<file path="src/rtl/quick_spi_pkg.sv">
// Shared definitions for the quick_spi arbiter: default widths, operation
// codes and the 2-bit sequencer state encoding.
package quick_spi_pkg;

  localparam int DEF_NUM_REQ        = 4;
  localparam int DEF_OUT_WIDTH      = 16;
  localparam int DEF_IN_WIDTH       = 8;
  localparam int DEF_SLAVE_WIDTH    = 2;
  localparam int DEF_TIMEOUT_CYCLES = 4096;

  localparam logic OP_WRITE = 1'b1;
  localparam logic OP_READ  = 1'b0;

  typedef enum logic [1:0] {
    ST_IDLE     = 2'd0,
    ST_LAUNCH   = 2'd1,
    ST_WAIT     = 2'd2,
    ST_COMPLETE = 2'd3
  } arb_state_t;

endpackage

</file>
<file path="src/rtl/rr_pick.sv">
// Combinational cyclic priority encoder: returns the first set request bit
// at or after ptr, wrapping around to index 0.
module rr_pick #(
  parameter int N     = 4,
  parameter int IDX_W = $clog2(N)
) (
  input  logic [N-1:0]     req,
  input  logic [IDX_W-1:0] ptr,
  output logic             valid,
  output logic [IDX_W-1:0] idx
);

  logic [IDX_W:0] pos;

  // Scan offsets from farthest to nearest so the nearest hit to ptr wins last.
  always_comb begin
    valid = 1'b0;
    idx   = '0;
    pos   = '0;
    for (int k = N - 1; k >= 0; k--) begin
      pos = {1'b0, ptr} + (IDX_W + 1)'(k);
      if (pos >= (IDX_W + 1)'(N)) pos = pos - (IDX_W + 1)'(N);
      if (req[pos[IDX_W-1:0]]) begin
        valid = 1'b1;
        idx   = pos[IDX_W-1:0];
      end
    end
  end

endmodule

</file>
<file path="src/rtl/quick_spi_arbiter.sv">
// Round-robin arbiter/sequencer sharing one quick_spi master among NUM_REQ
// requesters.
// Handshake: a requester holds req[i] high with its op/slave/wdata valid;
// the request is accepted on the IDLE edge that latches it (gnt rises the
// next cycle), and the requester is released by a one-cycle done[i] (with err
// on timeout). Toward quick_spi, spi_start is a one-cycle launch pulse and
// spi_end is honoured only while waiting; spi_rdata is sampled with spi_end.
module quick_spi_arbiter
  import quick_spi_pkg::*;
#(
  parameter int NUM_REQ        = DEF_NUM_REQ,
  parameter int OUT_WIDTH      = DEF_OUT_WIDTH,
  parameter int IN_WIDTH       = DEF_IN_WIDTH,
  parameter int SLAVE_WIDTH    = DEF_SLAVE_WIDTH,
  parameter int TIMEOUT_CYCLES = DEF_TIMEOUT_CYCLES
) (
  input  logic                           clk,
  input  logic                           rst_n,
  input  logic [NUM_REQ-1:0]             req,
  input  logic [NUM_REQ-1:0]             req_op,
  input  logic [NUM_REQ*SLAVE_WIDTH-1:0] req_slave,
  input  logic [NUM_REQ*OUT_WIDTH-1:0]   req_wdata,
  output logic [NUM_REQ-1:0]             gnt,
  output logic [NUM_REQ-1:0]             done,
  output logic                           err,
  output logic [IN_WIDTH-1:0]            rdata,
  output logic                           spi_start,
  output logic                           spi_op,
  output logic [SLAVE_WIDTH-1:0]         spi_slave,
  output logic [OUT_WIDTH-1:0]           spi_wdata,
  input  logic                           spi_end,
  input  logic [IN_WIDTH-1:0]            spi_rdata,
  output arb_state_t                     dbg_state
);

  localparam int IDX_W = $clog2(NUM_REQ);
  localparam int CNT_W = $clog2(TIMEOUT_CYCLES);

  arb_state_t         state, state_nxt;
  logic [IDX_W-1:0]   ptr, winner, pick_idx;
  logic               pick_valid, mask_on, err_flag;
  logic [CNT_W-1:0]   cnt;
  logic [NUM_REQ-1:0] win_oh, req_eff;
  logic               cnt_last;

  assign win_oh    = NUM_REQ'(1) << winner;
  // The just-served requester is ignored for one IDLE cycle so it can drop req.
  assign req_eff   = req & ~(mask_on ? win_oh : '0);
  assign cnt_last  = (cnt == CNT_W'(TIMEOUT_CYCLES - 1));
  assign dbg_state = state;

  rr_pick #(.N(NUM_REQ), .IDX_W(IDX_W)) u_pick (
    .req   (req_eff),
    .ptr   (ptr),
    .valid (pick_valid),
    .idx   (pick_idx)
  );

  // Sequencer state register.
  always_ff @(posedge clk) begin
    if (!rst_n) state <= ST_IDLE;
    else        state <= state_nxt;
  end

  // Next-state decode and state-derived outputs.
  always_comb begin
    state_nxt = state;
    gnt       = '0;
    done      = '0;
    err       = 1'b0;
    spi_start = 1'b0;
    case (state)
      ST_IDLE:   if (pick_valid) state_nxt = ST_LAUNCH;
      ST_LAUNCH: begin
        gnt       = win_oh;
        spi_start = 1'b1;
        state_nxt = ST_WAIT;
      end
      ST_WAIT: begin
        gnt = win_oh;
        if (spi_end || cnt_last) state_nxt = ST_COMPLETE;
      end
      ST_COMPLETE: begin
        gnt       = win_oh;
        done      = win_oh;
        err       = err_flag;
        state_nxt = ST_IDLE;
      end
      default: state_nxt = ST_IDLE;
    endcase
  end

  // Latch the winner's transaction, run the timeout counter, capture read data.
  always_ff @(posedge clk) begin
    if (!rst_n) begin
      ptr       <= '0;
      winner    <= '0;
      mask_on   <= 1'b0;
      err_flag  <= 1'b0;
      cnt       <= '0;
      rdata     <= '0;
      spi_op    <= 1'b0;
      spi_slave <= '0;
      spi_wdata <= '0;
    end else begin
      case (state)
        ST_IDLE: begin
          mask_on <= 1'b0;
          if (pick_valid) begin
            winner    <= pick_idx;
            err_flag  <= 1'b0;
            spi_op    <= req_op[pick_idx];
            spi_slave <= req_slave[pick_idx*SLAVE_WIDTH +: SLAVE_WIDTH];
            spi_wdata <= req_wdata[pick_idx*OUT_WIDTH +: OUT_WIDTH];
          end
        end
        ST_LAUNCH: cnt <= '0;
        ST_WAIT: begin
          if (spi_end) begin
            if (spi_op == OP_READ) rdata <= spi_rdata;
          end else if (cnt_last) begin
            err_flag <= 1'b1;
            rdata    <= '0;
          end else begin
            cnt <= cnt + 1'b1;
          end
        end
        ST_COMPLETE: begin
          ptr     <= (winner == IDX_W'(NUM_REQ - 1)) ? '0 : winner + 1'b1;
          mask_on <= 1'b1;
        end
        default: ;
      endcase
    end
  end

endmodule

</file>
<file path="config.mk">
export PLATFORM = ihp-sg13g2
export DESIGN_NAME = quick_spi_arbiter
export DESIGN_NICKNAME = d
export VERILOG_FILES = /design/src/rtl/quick_spi_pkg.sv /design/src/rtl/rr_pick.sv /design/src/rtl/quick_spi_arbiter.sv
export SDC_FILE = /design/constraint.sdc
export NUM_CORES = 1
export LEC_CHECK = 0
export BUFFER_PORTS_ARGS = -buffer_cell sg13g2_buf_2
export CAP_MARGIN = 0
export CORE_MARGIN = 24
export CORE_UTILIZATION = 44
export CTS_CLUSTER_DIAMETER = 150
export DETAILED_ROUTE_END_ITERATION = 12
export PLACE_DENSITY = 0.76
export SLEW_MARGIN = 25
export SYNTH_ARGS = -nofsm -noshare
export SYNTH_HDL_FRONTEND = slang
export SYNTH_SLANG_ARGS = --single-unit
</file>
<file path="constraint.sdc">
create_clock -name clk -period 1.5 [get_ports clk]
set_clock_uncertainty 0.2 [all_clocks]
set_input_delay 0 -clock clk [delete_from_list [all_inputs] [get_ports clk]]
set_output_delay 0 -clock clk [all_outputs]
set_load 0.02 [all_outputs]
</file>
==> results of run 1 <==
[cells in the final DEF (no fill, tap or decap), types with 9 or more instances in the layout]
cell and n:
sg13g2_buf_2 142, sg13g2_dlygate4sd3_1 87, sg13g2_buf_1 48, sg13g2_tiehi 47, sg13g2_nand2_1 45, sg13g2_dfrbpq_1 43, sg13g2_mux2_1 40, sg13g2_a22oi_1 31
sg13g2_nor2_1 26, sg13g2_o21ai_1 20, sg13g2_buf_4 13, sg13g2_inv_1 9
[metrics by stage]
step | hold slack (ns) | util | total power (W) | area (um2) | instances
after floorplan | -0.08540 | - | 0.002211 | 5489 | 360
after global placement | -0.003600 | 0.6323 | 0.002453 | 6938 | 524
after detailed placement | 0.002263 | 0.6323 | 0.002470 | 6938 | 524
after CTS | 0.05202 | 0.7885 | 0.003184 | 8653 | 630
after global routing | 0.1091 | 0.8107 | 0.003404 | 8896 | 644
final | 0.09325 | 0.8107 | 0.003291 | 8896 | 644
[power breakdown]
part	internal, W	switching, W	total, W
clock network	0.000268	0.000306	0.000575
registers	0.00181	0.0000452	0.00186
logic	0.000463	0.000395	0.000859
[how the worst max path moves through the flow]
stage                               end  depth (start not counted)
after floorplan            spi_slave[0]                          9
after global placement     spi_wdata[8]                          9
after detailed placement   spi_wdata[7]                          9
after CTS                  spi_slave[1]                          8
after global routing      spi_wdata[12]                         10
final                      spi_wdata[5]                         10
[worst register-to-register path: stages, from the launching register on]
cell and delay [ns]:
sg13g2_dfrbpq_2 0.23, sg13g2_buf_2 0.09, sg13g2_nor2_2 0.05, sg13g2_a21oi_2 0.12
sg13g2_a22oi_1 0.12, sg13g2_o21ai_1 0.16, sg13g2_buf_8 0.15, sg13g2_buf_16 0.09
sg13g2_mux2_1 0.17, sg13g2_a22oi_1 0.12, sg13g2_nand2_1 0.09
[layer usage]
metal   GRT usage  up-vias  routed length, um
Metal5          0        -                 10
Metal4    0.02661        6               2785
Metal3     0.1374      321               7084
Metal2     0.3029     1802              10460
Metal1          -     1761                  -
[sequential cells by signal, summed over array words and instances (netlist names), 2 cells and up]
signal,flops
cnt,12
spi_slave,2
dbg_state,2
rdata,8
winner,2
ptr,2
spi_wdata,16
[what timing repair did]
item                                   CTS  global route
pin swaps                               10            48
setup buffers                            3            15
gates resized for setup                 12            28
hold buffers                            87             0
setup endpoints to repair               27            46
endpoints found under the hold margin   42             0
[cells by family after synthesis]
family	count (synthesis)	synth area share
AOI/OAI and AO/OA	66	0.1317
DFF	47	0.4499
other	1	0.001418
buffers and inverters	27	0.05212
muxes	40	0.1418
and+or+nand+nor	133	0.2230
[final cells by class]
class	count	area (um2)
clock buffer	15	174.2
clock inverter	1	5.443
fill	377	2077
inverter	10	58.06
multi-input combinational	239	2613
sequential	47	2310
tie	47	341.1
timing repair buffer	285	3395
==> implementation parameters, run 1 <==
Parameter                              Value

Status
  Result of the run ... complete, but fails checks
  Failing checks ... setup timing

Yosys
  Summed instance area of the synthesized netlist ... 0.005118 mm2
  Synthesized area per cell ... 16.30 um2
  Distinct cell type count of the synthesized netlist ... 31
  Most repeated cell in the gate-level netlist after synthesis ... sg13g2_nand2_1
  Number of instances in the synthesized netlist ... 314
  Biggest area contributors in the synthesized netlist ... sg13g2_dfrbpq_1 (45%), sg13g2_mux2_1 (14%), sg13g2_nand2_1 (6.9%)
  List of most frequent post-synthesis cells ... sg13g2_nand2_1 (49), sg13g2_dfrbpq_1 (47), sg13g2_mux2_1 (40), sg13g2_a22oi_1 (31), sg13g2_nor2_1 (29)
  Post-synthesis register bit count ... 47
  Cell taking the most area after synthesis ... sg13g2_dfrbpq_1
  Synth warnings ... 1
  Most used flip-flop cell after synthesis ... sg13g2_dfrbpq_1
  Seq/Total Area, Yosys ... 0.4499
  Share of the synthesized area in the top cell type ... 0.4499

Die
  Number of tap cells added at floorplan ... 0
  Number of placed I/O pins ... 130
  Die extent in y ... 155.9 um
  Total Die Area ... 0.02429 mm2
  Site row count ... 27
  Starting utilization of the core area ... 0.4664
  Area of the core region ... 0.01097 mm2
  Die span in x ... 155.9 um

Run
  # Max-Cap Violations ... 0

Timing
  Share of the clock period used by the worst path after layout ... 1.137
  Slew @ Worst Pin ... 0.2136 ns
  Summed negative setup slack over all endpoints ... -3.202 ns
  Max-fanout violation count ... 0
  Pins Over Slew Limit ... 0
  Final critical delay including setup and external delays ... 1.706 ns
  Setup repair after global routing missed its margin ... yes
  Finish-stage setup viols ... 20
  Fmax achieved ... 0.5861 GHz
  Worst slew slack as a fraction of its limit ... 0.9148
  Setup slack of the critical path after layout ... -0.2061 ns
  Hold Fails Final Rpt ... 0

Routing
  Residual DRC ... 0
  Remaining antenna violation count after routing ... 0
  Router iterations before antenna repair ... 4
  Iter 0 DRT Violations ... 378
  Routed wire length ... 20340 um
  Routed vias ... 3890
  Post-DR vias/cell ... 6.040
  Wirelength per Cell ... 31.59 um

Placed design
  Worst slack at placement ... -0.1038 ns
  Final estimated routing congestion in global placement ... 0.5976
  Port buffer count ... 129
  Detailed-placement wirelength estimate ... 11270 um

Worst setup path
  Slowest stage cell, crit path ... sg13g2_dfrbpq_2
  Terminus of the critical flop-to-flop path ... spi_wdata[5]
  Chain of cells forming the critical path ... buf_2 -> nor2_2 -> a21oi_2 -> a22oi_1 -> o21ai_1 -> buf_8 -> buf_16 -> mux2_1 -> a22oi_1 -> nand2_1
  Kind of capture point of the worst setup path ... flop
  Cell family contributing the most delay on the critical path ... compound AO/OA/AOI/OAI gates
  Worst-path maximum fanout ... 8
  Launching instance or port of the critical path ... winner[0]
  Combined buffer and inverter count along the critical path ... 3
  Kind of critical path ... reg -> reg
  Depth of the most critical reg-to-reg path ... 10
  Flop-to-flop setup slack ... -0.21 ns
  CP arrival ... 1.61 ns
  Biggest cell delay along the critical path ... 0.23 ns
  R2R Path Start ... winner[0]
  Req. time, crit path ... 1.41 ns
  Element type at the critical path start ... flop
  Cell type with the highest occurrence count on the critical path ... sg13g2_a22oi_1

Final layout
  Area added between synthesis and finish ... 73.80%
  Nets@finish ... 730
  Fraction of final layout cells with drive strength greater than 1 ... 0.2981
  Antenna Cells ... 0

Clock network
  Clock tree root buffer cell ... sg13g2_buf_4
  Number of buffers added by the clock tree synthesis step ... 9
  H-tree depth ... 3
  Clock network latency to the later pin of the worst-skew pair ... 0.23 ns
  Num Clock Sinks ... 47
  Clock tree from TritonCTS ... done
  Worst-path clk slew ... 0.05 ns
  Clock Tree Buf Depth ... 2

Worst hold path
  Worst min-delay path category ... reg -> reg
  Worst Hold Path EP ... spi_wdata[10]
  Worst Hold Launch ... spi_wdata[10]
  Number of cells on the worst hold path ... 2

Power
  Areal power density over the cells ... 369.9 mW/mm2
  Static Leak ... 226.0 nW
  Max IR drop VDD ... 6255 uV

GRT
  First-pass GRT wire length ... 29040 um
  Gr ovfl total ... 0
  Global Route Usage Sum ... 0.1110
  Via count of the first global-routing pass ... 3721
  Largest net degree at the start of global routing ... 9
  Antenna violations before repair ... 0
Power figures use the tool's default switching activity.
==> inputs of run 2 (changes only) <==
==> constraint.sdc (replaced) <==
create_clock -name clk -period 1.5 [get_ports clk]
set_clock_uncertainty 0.2 [all_clocks]
set_input_delay 0.075 -clock clk [delete_from_list [all_inputs] [get_ports clk]]
set_output_delay 0.075 -clock clk [all_outputs]
set_load 0.02 [all_outputs]
==> implementation parameters, run 2 (synthesized netlist as in run 1, its figures left out) <==
Parameter                              Value

Power
  Share of total power in the clock network ... 0.179
  Static Leak ... 221.1 nW
  Areal power density over the cells ... 374.3 mW/mm2
  Overall power of the completed layout ... 0.003320 W
  Max IR drop VDD ... 4572 uV
  Internal Power ... 0.002524 W
  Combinational power share ... 0.261
  Part of the power in registers ... 0.560
  Net switching power ... 0.0007951 W
  Fraction of power spent switching nets ... 0.2395

Timing
  Fmax achieved ... 0.5626 GHz
  Final hold slack ... 0.02150 ns
  Setup repair after global routing missed its margin ... yes
  Pins Over Slew Limit ... 0
  Slew @ Worst Pin ... 0.2029 ns
  Setup slack of the critical path after layout ... -0.2774 ns
  Max-fanout violation count ... 0
  Share of the clock period used by the worst path after layout ... 1.185
  Worst slew slack as a fraction of its limit ... 0.9191
  Finish-stage setup viols ... 24
  Final critical delay including setup and external delays ... 1.777 ns
  Hold Fails Final Rpt ... 0

Routing
  Remaining antenna violation count after routing ... 0
  Wirelength per Cell ... 34.31 um
  Router iterations before antenna repair ... 5
  Iter 0 DRT Violations ... 522
  Residual DRC ... 0
  Routed wire length ... 22300 um
  Routed vias ... 4007
  Post-DR vias/cell ... 6.165

Status
  Result of the run ... complete, but fails checks
  Failing checks ... setup timing

Placed design
  Port buffer count ... 129
  Detailed-placement wirelength estimate ... 11330 um
  Final estimated routing congestion in global placement ... 0.5886

GRT
  First-pass GRT wire length ... 29140 um
  Via count of the first global-routing pass ... 3766
  Largest net degree at the start of global routing ... 9
  Antenna violations before repair ... 0
  Gr ovfl total ... 0
  Global Route Usage Sum ... 0.1114

Clock network
  Clock network latency to the later pin of the worst-skew pair ... 0.24 ns
  Clock Tree Buf Depth ... 2
  H-tree depth ... 3
  Clock tree from TritonCTS ... done
  Clock tree root buffer cell ... sg13g2_buf_4
  Number of buffers added by the clock tree synthesis step ... 9
  Num Clock Sinks ... 47
  Worst-path clk slew ... 0.06 ns

Run
  # Max-Cap Violations ... 0

Final layout
  FILL cells ... 400
  Area of the multi-input gates ... 0.002615 mm2
  Fraction of final layout cells with drive strength greater than 1 ... 0.2969
  Largest registers ... spi_wdata: 16 flops, cnt: 12 flops, rdata: 8 flops
  Nets@finish ... 737
  Most flop-heavy register ... spi_wdata
  Area added between synthesis and finish ... 73.27%
  Leading cell type in the layout, fill and taps excluded ... sg13g2_buf_2
  Sequential cell area ... 0.002312 mm2
  Max FFs per register ... 16
  Antenna Cells ... 0
  Most frequent cells in the layout ... sg13g2_buf_2 (143), sg13g2_dlygate4sd3_1 (85), sg13g2_buf_1 (57), sg13g2_tiehi (47), sg13g2_nand2_1 (43)

Die
  Die span in x ... 155.9 um
  Site row count ... 27
  Starting utilization of the core area ... 0.4664
  Area of the core region ... 0.01097 mm2
  Total Die Area ... 0.02429 mm2
  Number of placed I/O pins ... 130
  Number of tap cells added at floorplan ... 0
  Die extent in y ... 155.9 um

Worst setup path
  Element type at the critical path start ... flop
  Biggest cell delay along the critical path ... 0.23 ns
  Req. time, crit path ... 1.43 ns
  Kind of capture point of the worst setup path ... flop
  Worst-path maximum fanout ... 8
  CP arrival ... 1.71 ns
  Kind of critical path ... reg -> reg
  Chain of cells forming the critical path ... nand2_2 -> o21ai_1 -> buf_2 -> nand2_1 -> o21ai_1 -> buf_8 -> buf_8 -> mux2_1 -> a22oi_1 -> nand2_2
  Slowest stage cell, crit path ... sg13g2_dfrbpq_2
  Flop-to-flop setup slack ... -0.28 ns

Worst hold path
  Worst min-delay path category ... in -> reg
## run 2: cell count changes in the layout (fill, tap and decap cells not counted)
cell                  before  now
sg13g2_dfrbpq_1           43   42
sg13g2_buf_1              48   57
sg13g2_dlygate4sd3_1      87   85
sg13g2_buf_8               6    8
sg13g2_nand2_2             7    9
sg13g2_buf_2             142  143
sg13g2_buf_16              4    2
sg13g2_a21oi_2             5    4
sg13g2_nand2_1            45   43
sg13g2_dfrbpq_2            4    5
sg13g2_buf_4              13   11
sg13g2_a21oi_1             7    8
## run 2: path summary, 6_finish.rpt
check / start / endpoint / cells past startpoint
hold reg to reg: spi_wdata[7] / spi_wdata[7] / 2
setup reg to reg: winner[0] / spi_wdata[13] / 10
hold / removal: spi_end / cnt[8] / 5
setup / recovery: winner[0] / spi_wdata[13] / 10
## run 2: power by group through the flow
stage	registers (W)	logic (W)	clock network [W]
after floorplan	0.00191	0.000298	0
after global placement	0.00187	0.000574	0
after detailed placement	0.00187	0.000585	0
after CTS	0.00185	0.000748	0.000579
after global routing	0.00186	0.000912	0.000652
final	0.00186	0.000865	0.000595
## run 2: per-stage QoR
stage	setup WS, ns	utilization	setup TNS (ns)	instances	area (um2)
3_3_place_gp	-0.07796	0.6293	-1.140	527	6906
2_1_floorplan	-0.03151	-	-0.2596	360	5489
5_1_grt	-0.3573	0.8082	-7.794	650	8869
4_1_cts	-0.04889	0.7804	-0.6352	631	8564
3_5_place_dp	-0.1456	0.6293	-2.127	527	6906
6_report	-0.2774	0.8082	-4.608	650	8869
## run 2: critical path: cells and delay by family (launching register included)
kind / cells / cell delay (ns)
buf+inv: 3 / 0.38
simple gates: 3 / 0.22
mux: 1 / 0.19
flops: 1 / 0.23
compound gates: 3 / 0.44
## run 2: cell type report
class	instances	share of cell area
multi-input combinational	239	0.2948
clock buffer	14	0.01882
clock inverter	1	0.0006137
inverter	10	0.006547
tie	47	0.03846
timing repair buffer	292	0.3801
sequential	47	0.2606
## run 2: repair_timing
action / CTS / global route
hold buffers: 81 / 4
endpoints found under the hold margin: 33 / 1
pin swaps: 23 / 40
setup buffers: 10 / 15
endpoints found under the setup margin: 23 / 46
gates resized for setup: 16 / 26
## run 2: metal layers
layer   track usage  up-vias  wire, um
Metal2       0.3005     1861     10690
Metal4      0.03152        4      3755
Metal5            0        -        10
Metal3       0.1370      373      7840
Metal1            -     1769         -
==> inputs of run 3 (changes only) <==
CORE_ASPECT_RATIO = 0.7   (was not set)
SETUP_SLACK_MARGIN = 0.1   (was not set)
==> implementation parameters, run 3 (synthesized netlist as in run 1, its figures left out) <==
Parameter                              Value

Worst hold path
  Worst min-delay path category ... in -> reg

Timing
  Finish-stage setup viols ... 26
  Max-fanout violation count ... 0
  Setup slack of the critical path after layout ... -0.3109 ns
  Share of the clock period used by the worst path after layout ... 1.207
  Hold Fails Final Rpt ... 0
  Fmax achieved ... 0.5522 GHz
  Slew @ Worst Pin ... 0.2282 ns
  Final critical delay including setup and external delays ... 1.811 ns
  Pins Over Slew Limit ... 0
  Worst slew slack as a fraction of its limit ... 0.9090
  Setup repair after global routing missed its margin ... yes

Die
  Area of the core region ... 0.01118 mm2
  Total Die Area ... 0.02446 mm2
  Number of placed I/O pins ... 130
  Die span in x ... 176.9 um
  Number of tap cells added at floorplan ... 0
  Starting utilization of the core area ... 0.4577
  Die extent in y ... 138.2 um
  Site row count ... 23

Clock network
  Num Clock Sinks ... 47
  Clock network latency to the later pin of the worst-skew pair ... 0.24 ns
  Number of buffers added by the clock tree synthesis step ... 9
  Clock Tree Buf Depth ... 2
  Clock tree root buffer cell ... sg13g2_buf_4
  H-tree depth ... 3
  Worst-path clk slew ... 0.06 ns
  Clock tree from TritonCTS ... done

Worst setup path
  Kind of critical path ... reg -> reg
  Kind of capture point of the worst setup path ... flop
  Chain of cells forming the critical path ... buf_2 -> nand3b_1 -> and3_1 -> a221oi_1 -> o21ai_1 -> buf_4 -> buf_8 -> buf_16 -> mux2_1 -> a22oi_1 -> nand2_1
  Cell family contributing the most delay on the critical path ... buffers and inverters
  Biggest cell delay along the critical path ... 0.22 ns
  Req. time, crit path ... 1.42 ns
  Worst-path maximum fanout ... 5
  CP arrival ... 1.73 ns
  Element type at the critical path start ... flop
  Combined buffer and inverter count along the critical path ... 4
  Slowest stage cell, crit path ... sg13g2_dfrbpq_2

Routing
  Wirelength per Cell ... 32.81 um
  Routed vias ... 4200
  Routed wire length ... 22010 um
  Residual DRC ... 0
  Post-DR vias/cell ... 6.259
  Router iterations before antenna repair ... 5
  Remaining antenna violation count after routing ... 0
  Iter 0 DRT Violations ... 503

Power
  Overall power of the completed layout ... 0.003361 W
  Areal power density over the cells ... 363.5 mW/mm2
  Max IR drop VDD ... 4687 uV
  Static Leak ... 225.4 nW

GRT
  Gr ovfl total ... 0
  Via count of the first global-routing pass ... 3830
  Global Route Usage Sum ... 0.1067
  Largest net degree at the start of global routing ... 9
  First-pass GRT wire length ... 28940 um
  Antenna violations before repair ... 0

Final layout
  Most frequent cells in the layout ... sg13g2_buf_2 (143), sg13g2_dlygate4sd3_1 (85), sg13g2_buf_1 (66), sg13g2_tiehi (47), sg13g2_nand2_1 (44)
  Sequential cell area ... 0.002315 mm2
  Area of the multi-input gates ... 0.002633 mm2
  Antenna Cells ... 0
  Fraction of final layout cells with drive strength greater than 1 ... 0.3145
  Max FFs per register ... 16
  Most flop-heavy register ... spi_wdata
  Area added between synthesis and finish ... 80.65%
  Leading cell type in the layout, fill and taps excluded ... sg13g2_buf_2
  Final std cell area, no fill ... 0.009246 mm2
  FILL cells ... 361
  Nets@finish ... 757
  Largest registers ... spi_wdata: 16 flops, cnt: 12 flops, rdata: 8 flops

Run
  # Max-Cap Violations ... 0

Placed design
  Cell Area, Placed ... 0.006956 mm2
  Port buffer count ... 129
  Final estimated routing congestion in global placement ... 0.5886
  Detailed-placement wirelength estimate ... 11670 um

Status
  Result of the run ... complete, but fails checks
  Failing checks ... setup timing
-- run 3: cell count changes in the layout (fill, tap and decap cells not counted), sizes merged --
cell / change
buf: +21
-- run 3: layer usage --
layer   routed length [um]  vias up  track usage
Metal4                3489       16      0.03370
Metal2               10620     1986       0.2782
Metal5                  78        -            0
Metal1                   -     1819            -
Metal3                7825      379       0.1346
-- run 3: worst register-to-register path: stages (launching register included) --
cell and delay [ns]:
sg13g2_dfrbpq_2 0.22, sg13g2_buf_2 0.09, sg13g2_nand3b_1 0.17, sg13g2_and3_1 0.13, sg13g2_a221oi_1 0.13, sg13g2_o21ai_1 0.18
sg13g2_buf_4 0.15, sg13g2_buf_8 0.08, sg13g2_buf_16 0.07, sg13g2_mux2_1 0.12, sg13g2_a22oi_1 0.08, sg13g2_nand2_1 0.09
-- run 3: path summary, 6_finish.rpt --
kind	from	endpoint	slack, ns	cells after the start
max	winner[1]	spi_wdata[7]	-0.31	11
min	spi_end	cnt[8]	0.07	5
max reg2reg	winner[1]	spi_wdata[7]	-0.31	11
min reg2reg	spi_wdata[1]	spi_wdata[1]	0.09	2
-- run 3: through the flow --
stage / TNS (ns) / worst slack [ns] / instances / hold slack (ns) / util
floorplan: -0.2596 / -0.03151 / 360 / -0.01040 / -
global placement: -0.7368 / -0.06079 / 528 / 0.06928 / 0.6220
detailed placement: -1.784 / -0.1267 / 528 / 0.07408 / 0.6220
CTS: -1.220 / -0.09634 / 643 / -0.06881 / 0.7868
global route: -7.978 / -0.3864 / 671 / 0.05370 / 0.8267
finish: -5.549 / -0.3109 / 671 / 0.06607 / 0.8267
-- run 3: layout make-up --
| class | count | share of cell area |
|---|---|---|
| Inverter | 10 | 0.007653 |
| Tie cell | 47 | 0.03689 |
| Timing Repair Buffer | 312 | 0.4009 |
| Sequential cell | 47 | 0.2504 |
| Clock inverter | 1 | 0.0005887 |
| Clock buffer | 15 | 0.01884 |
| Multi-Input combinational cell | 239 | 0.2847 |
-- run 3: timing repair --
| action | in CTS | in global routing |
|---|---|---|
| hold buffers | 81 | 4 |
| setup buffers | 18 | 24 |
| pin swaps | 41 | 32 |
| resized for setup | 29 | 30 |
| hold endpoints to repair | 35 | 1 |
| endpoints found under the setup margin | 41 | 48 |
-- run 3: power by group --
| group | total, W | switching, W | internal, W |
|---|---|---|---|
| sequential | 0.00186 | 0.0000448 | 0.00181 |
| clock | 0.000600 | 0.000331 | 0.000268 |
| combinational | 0.000904 | 0.000408 | 0.000496 |
| total | 0.00336 | 0.000784 | 0.00258 |
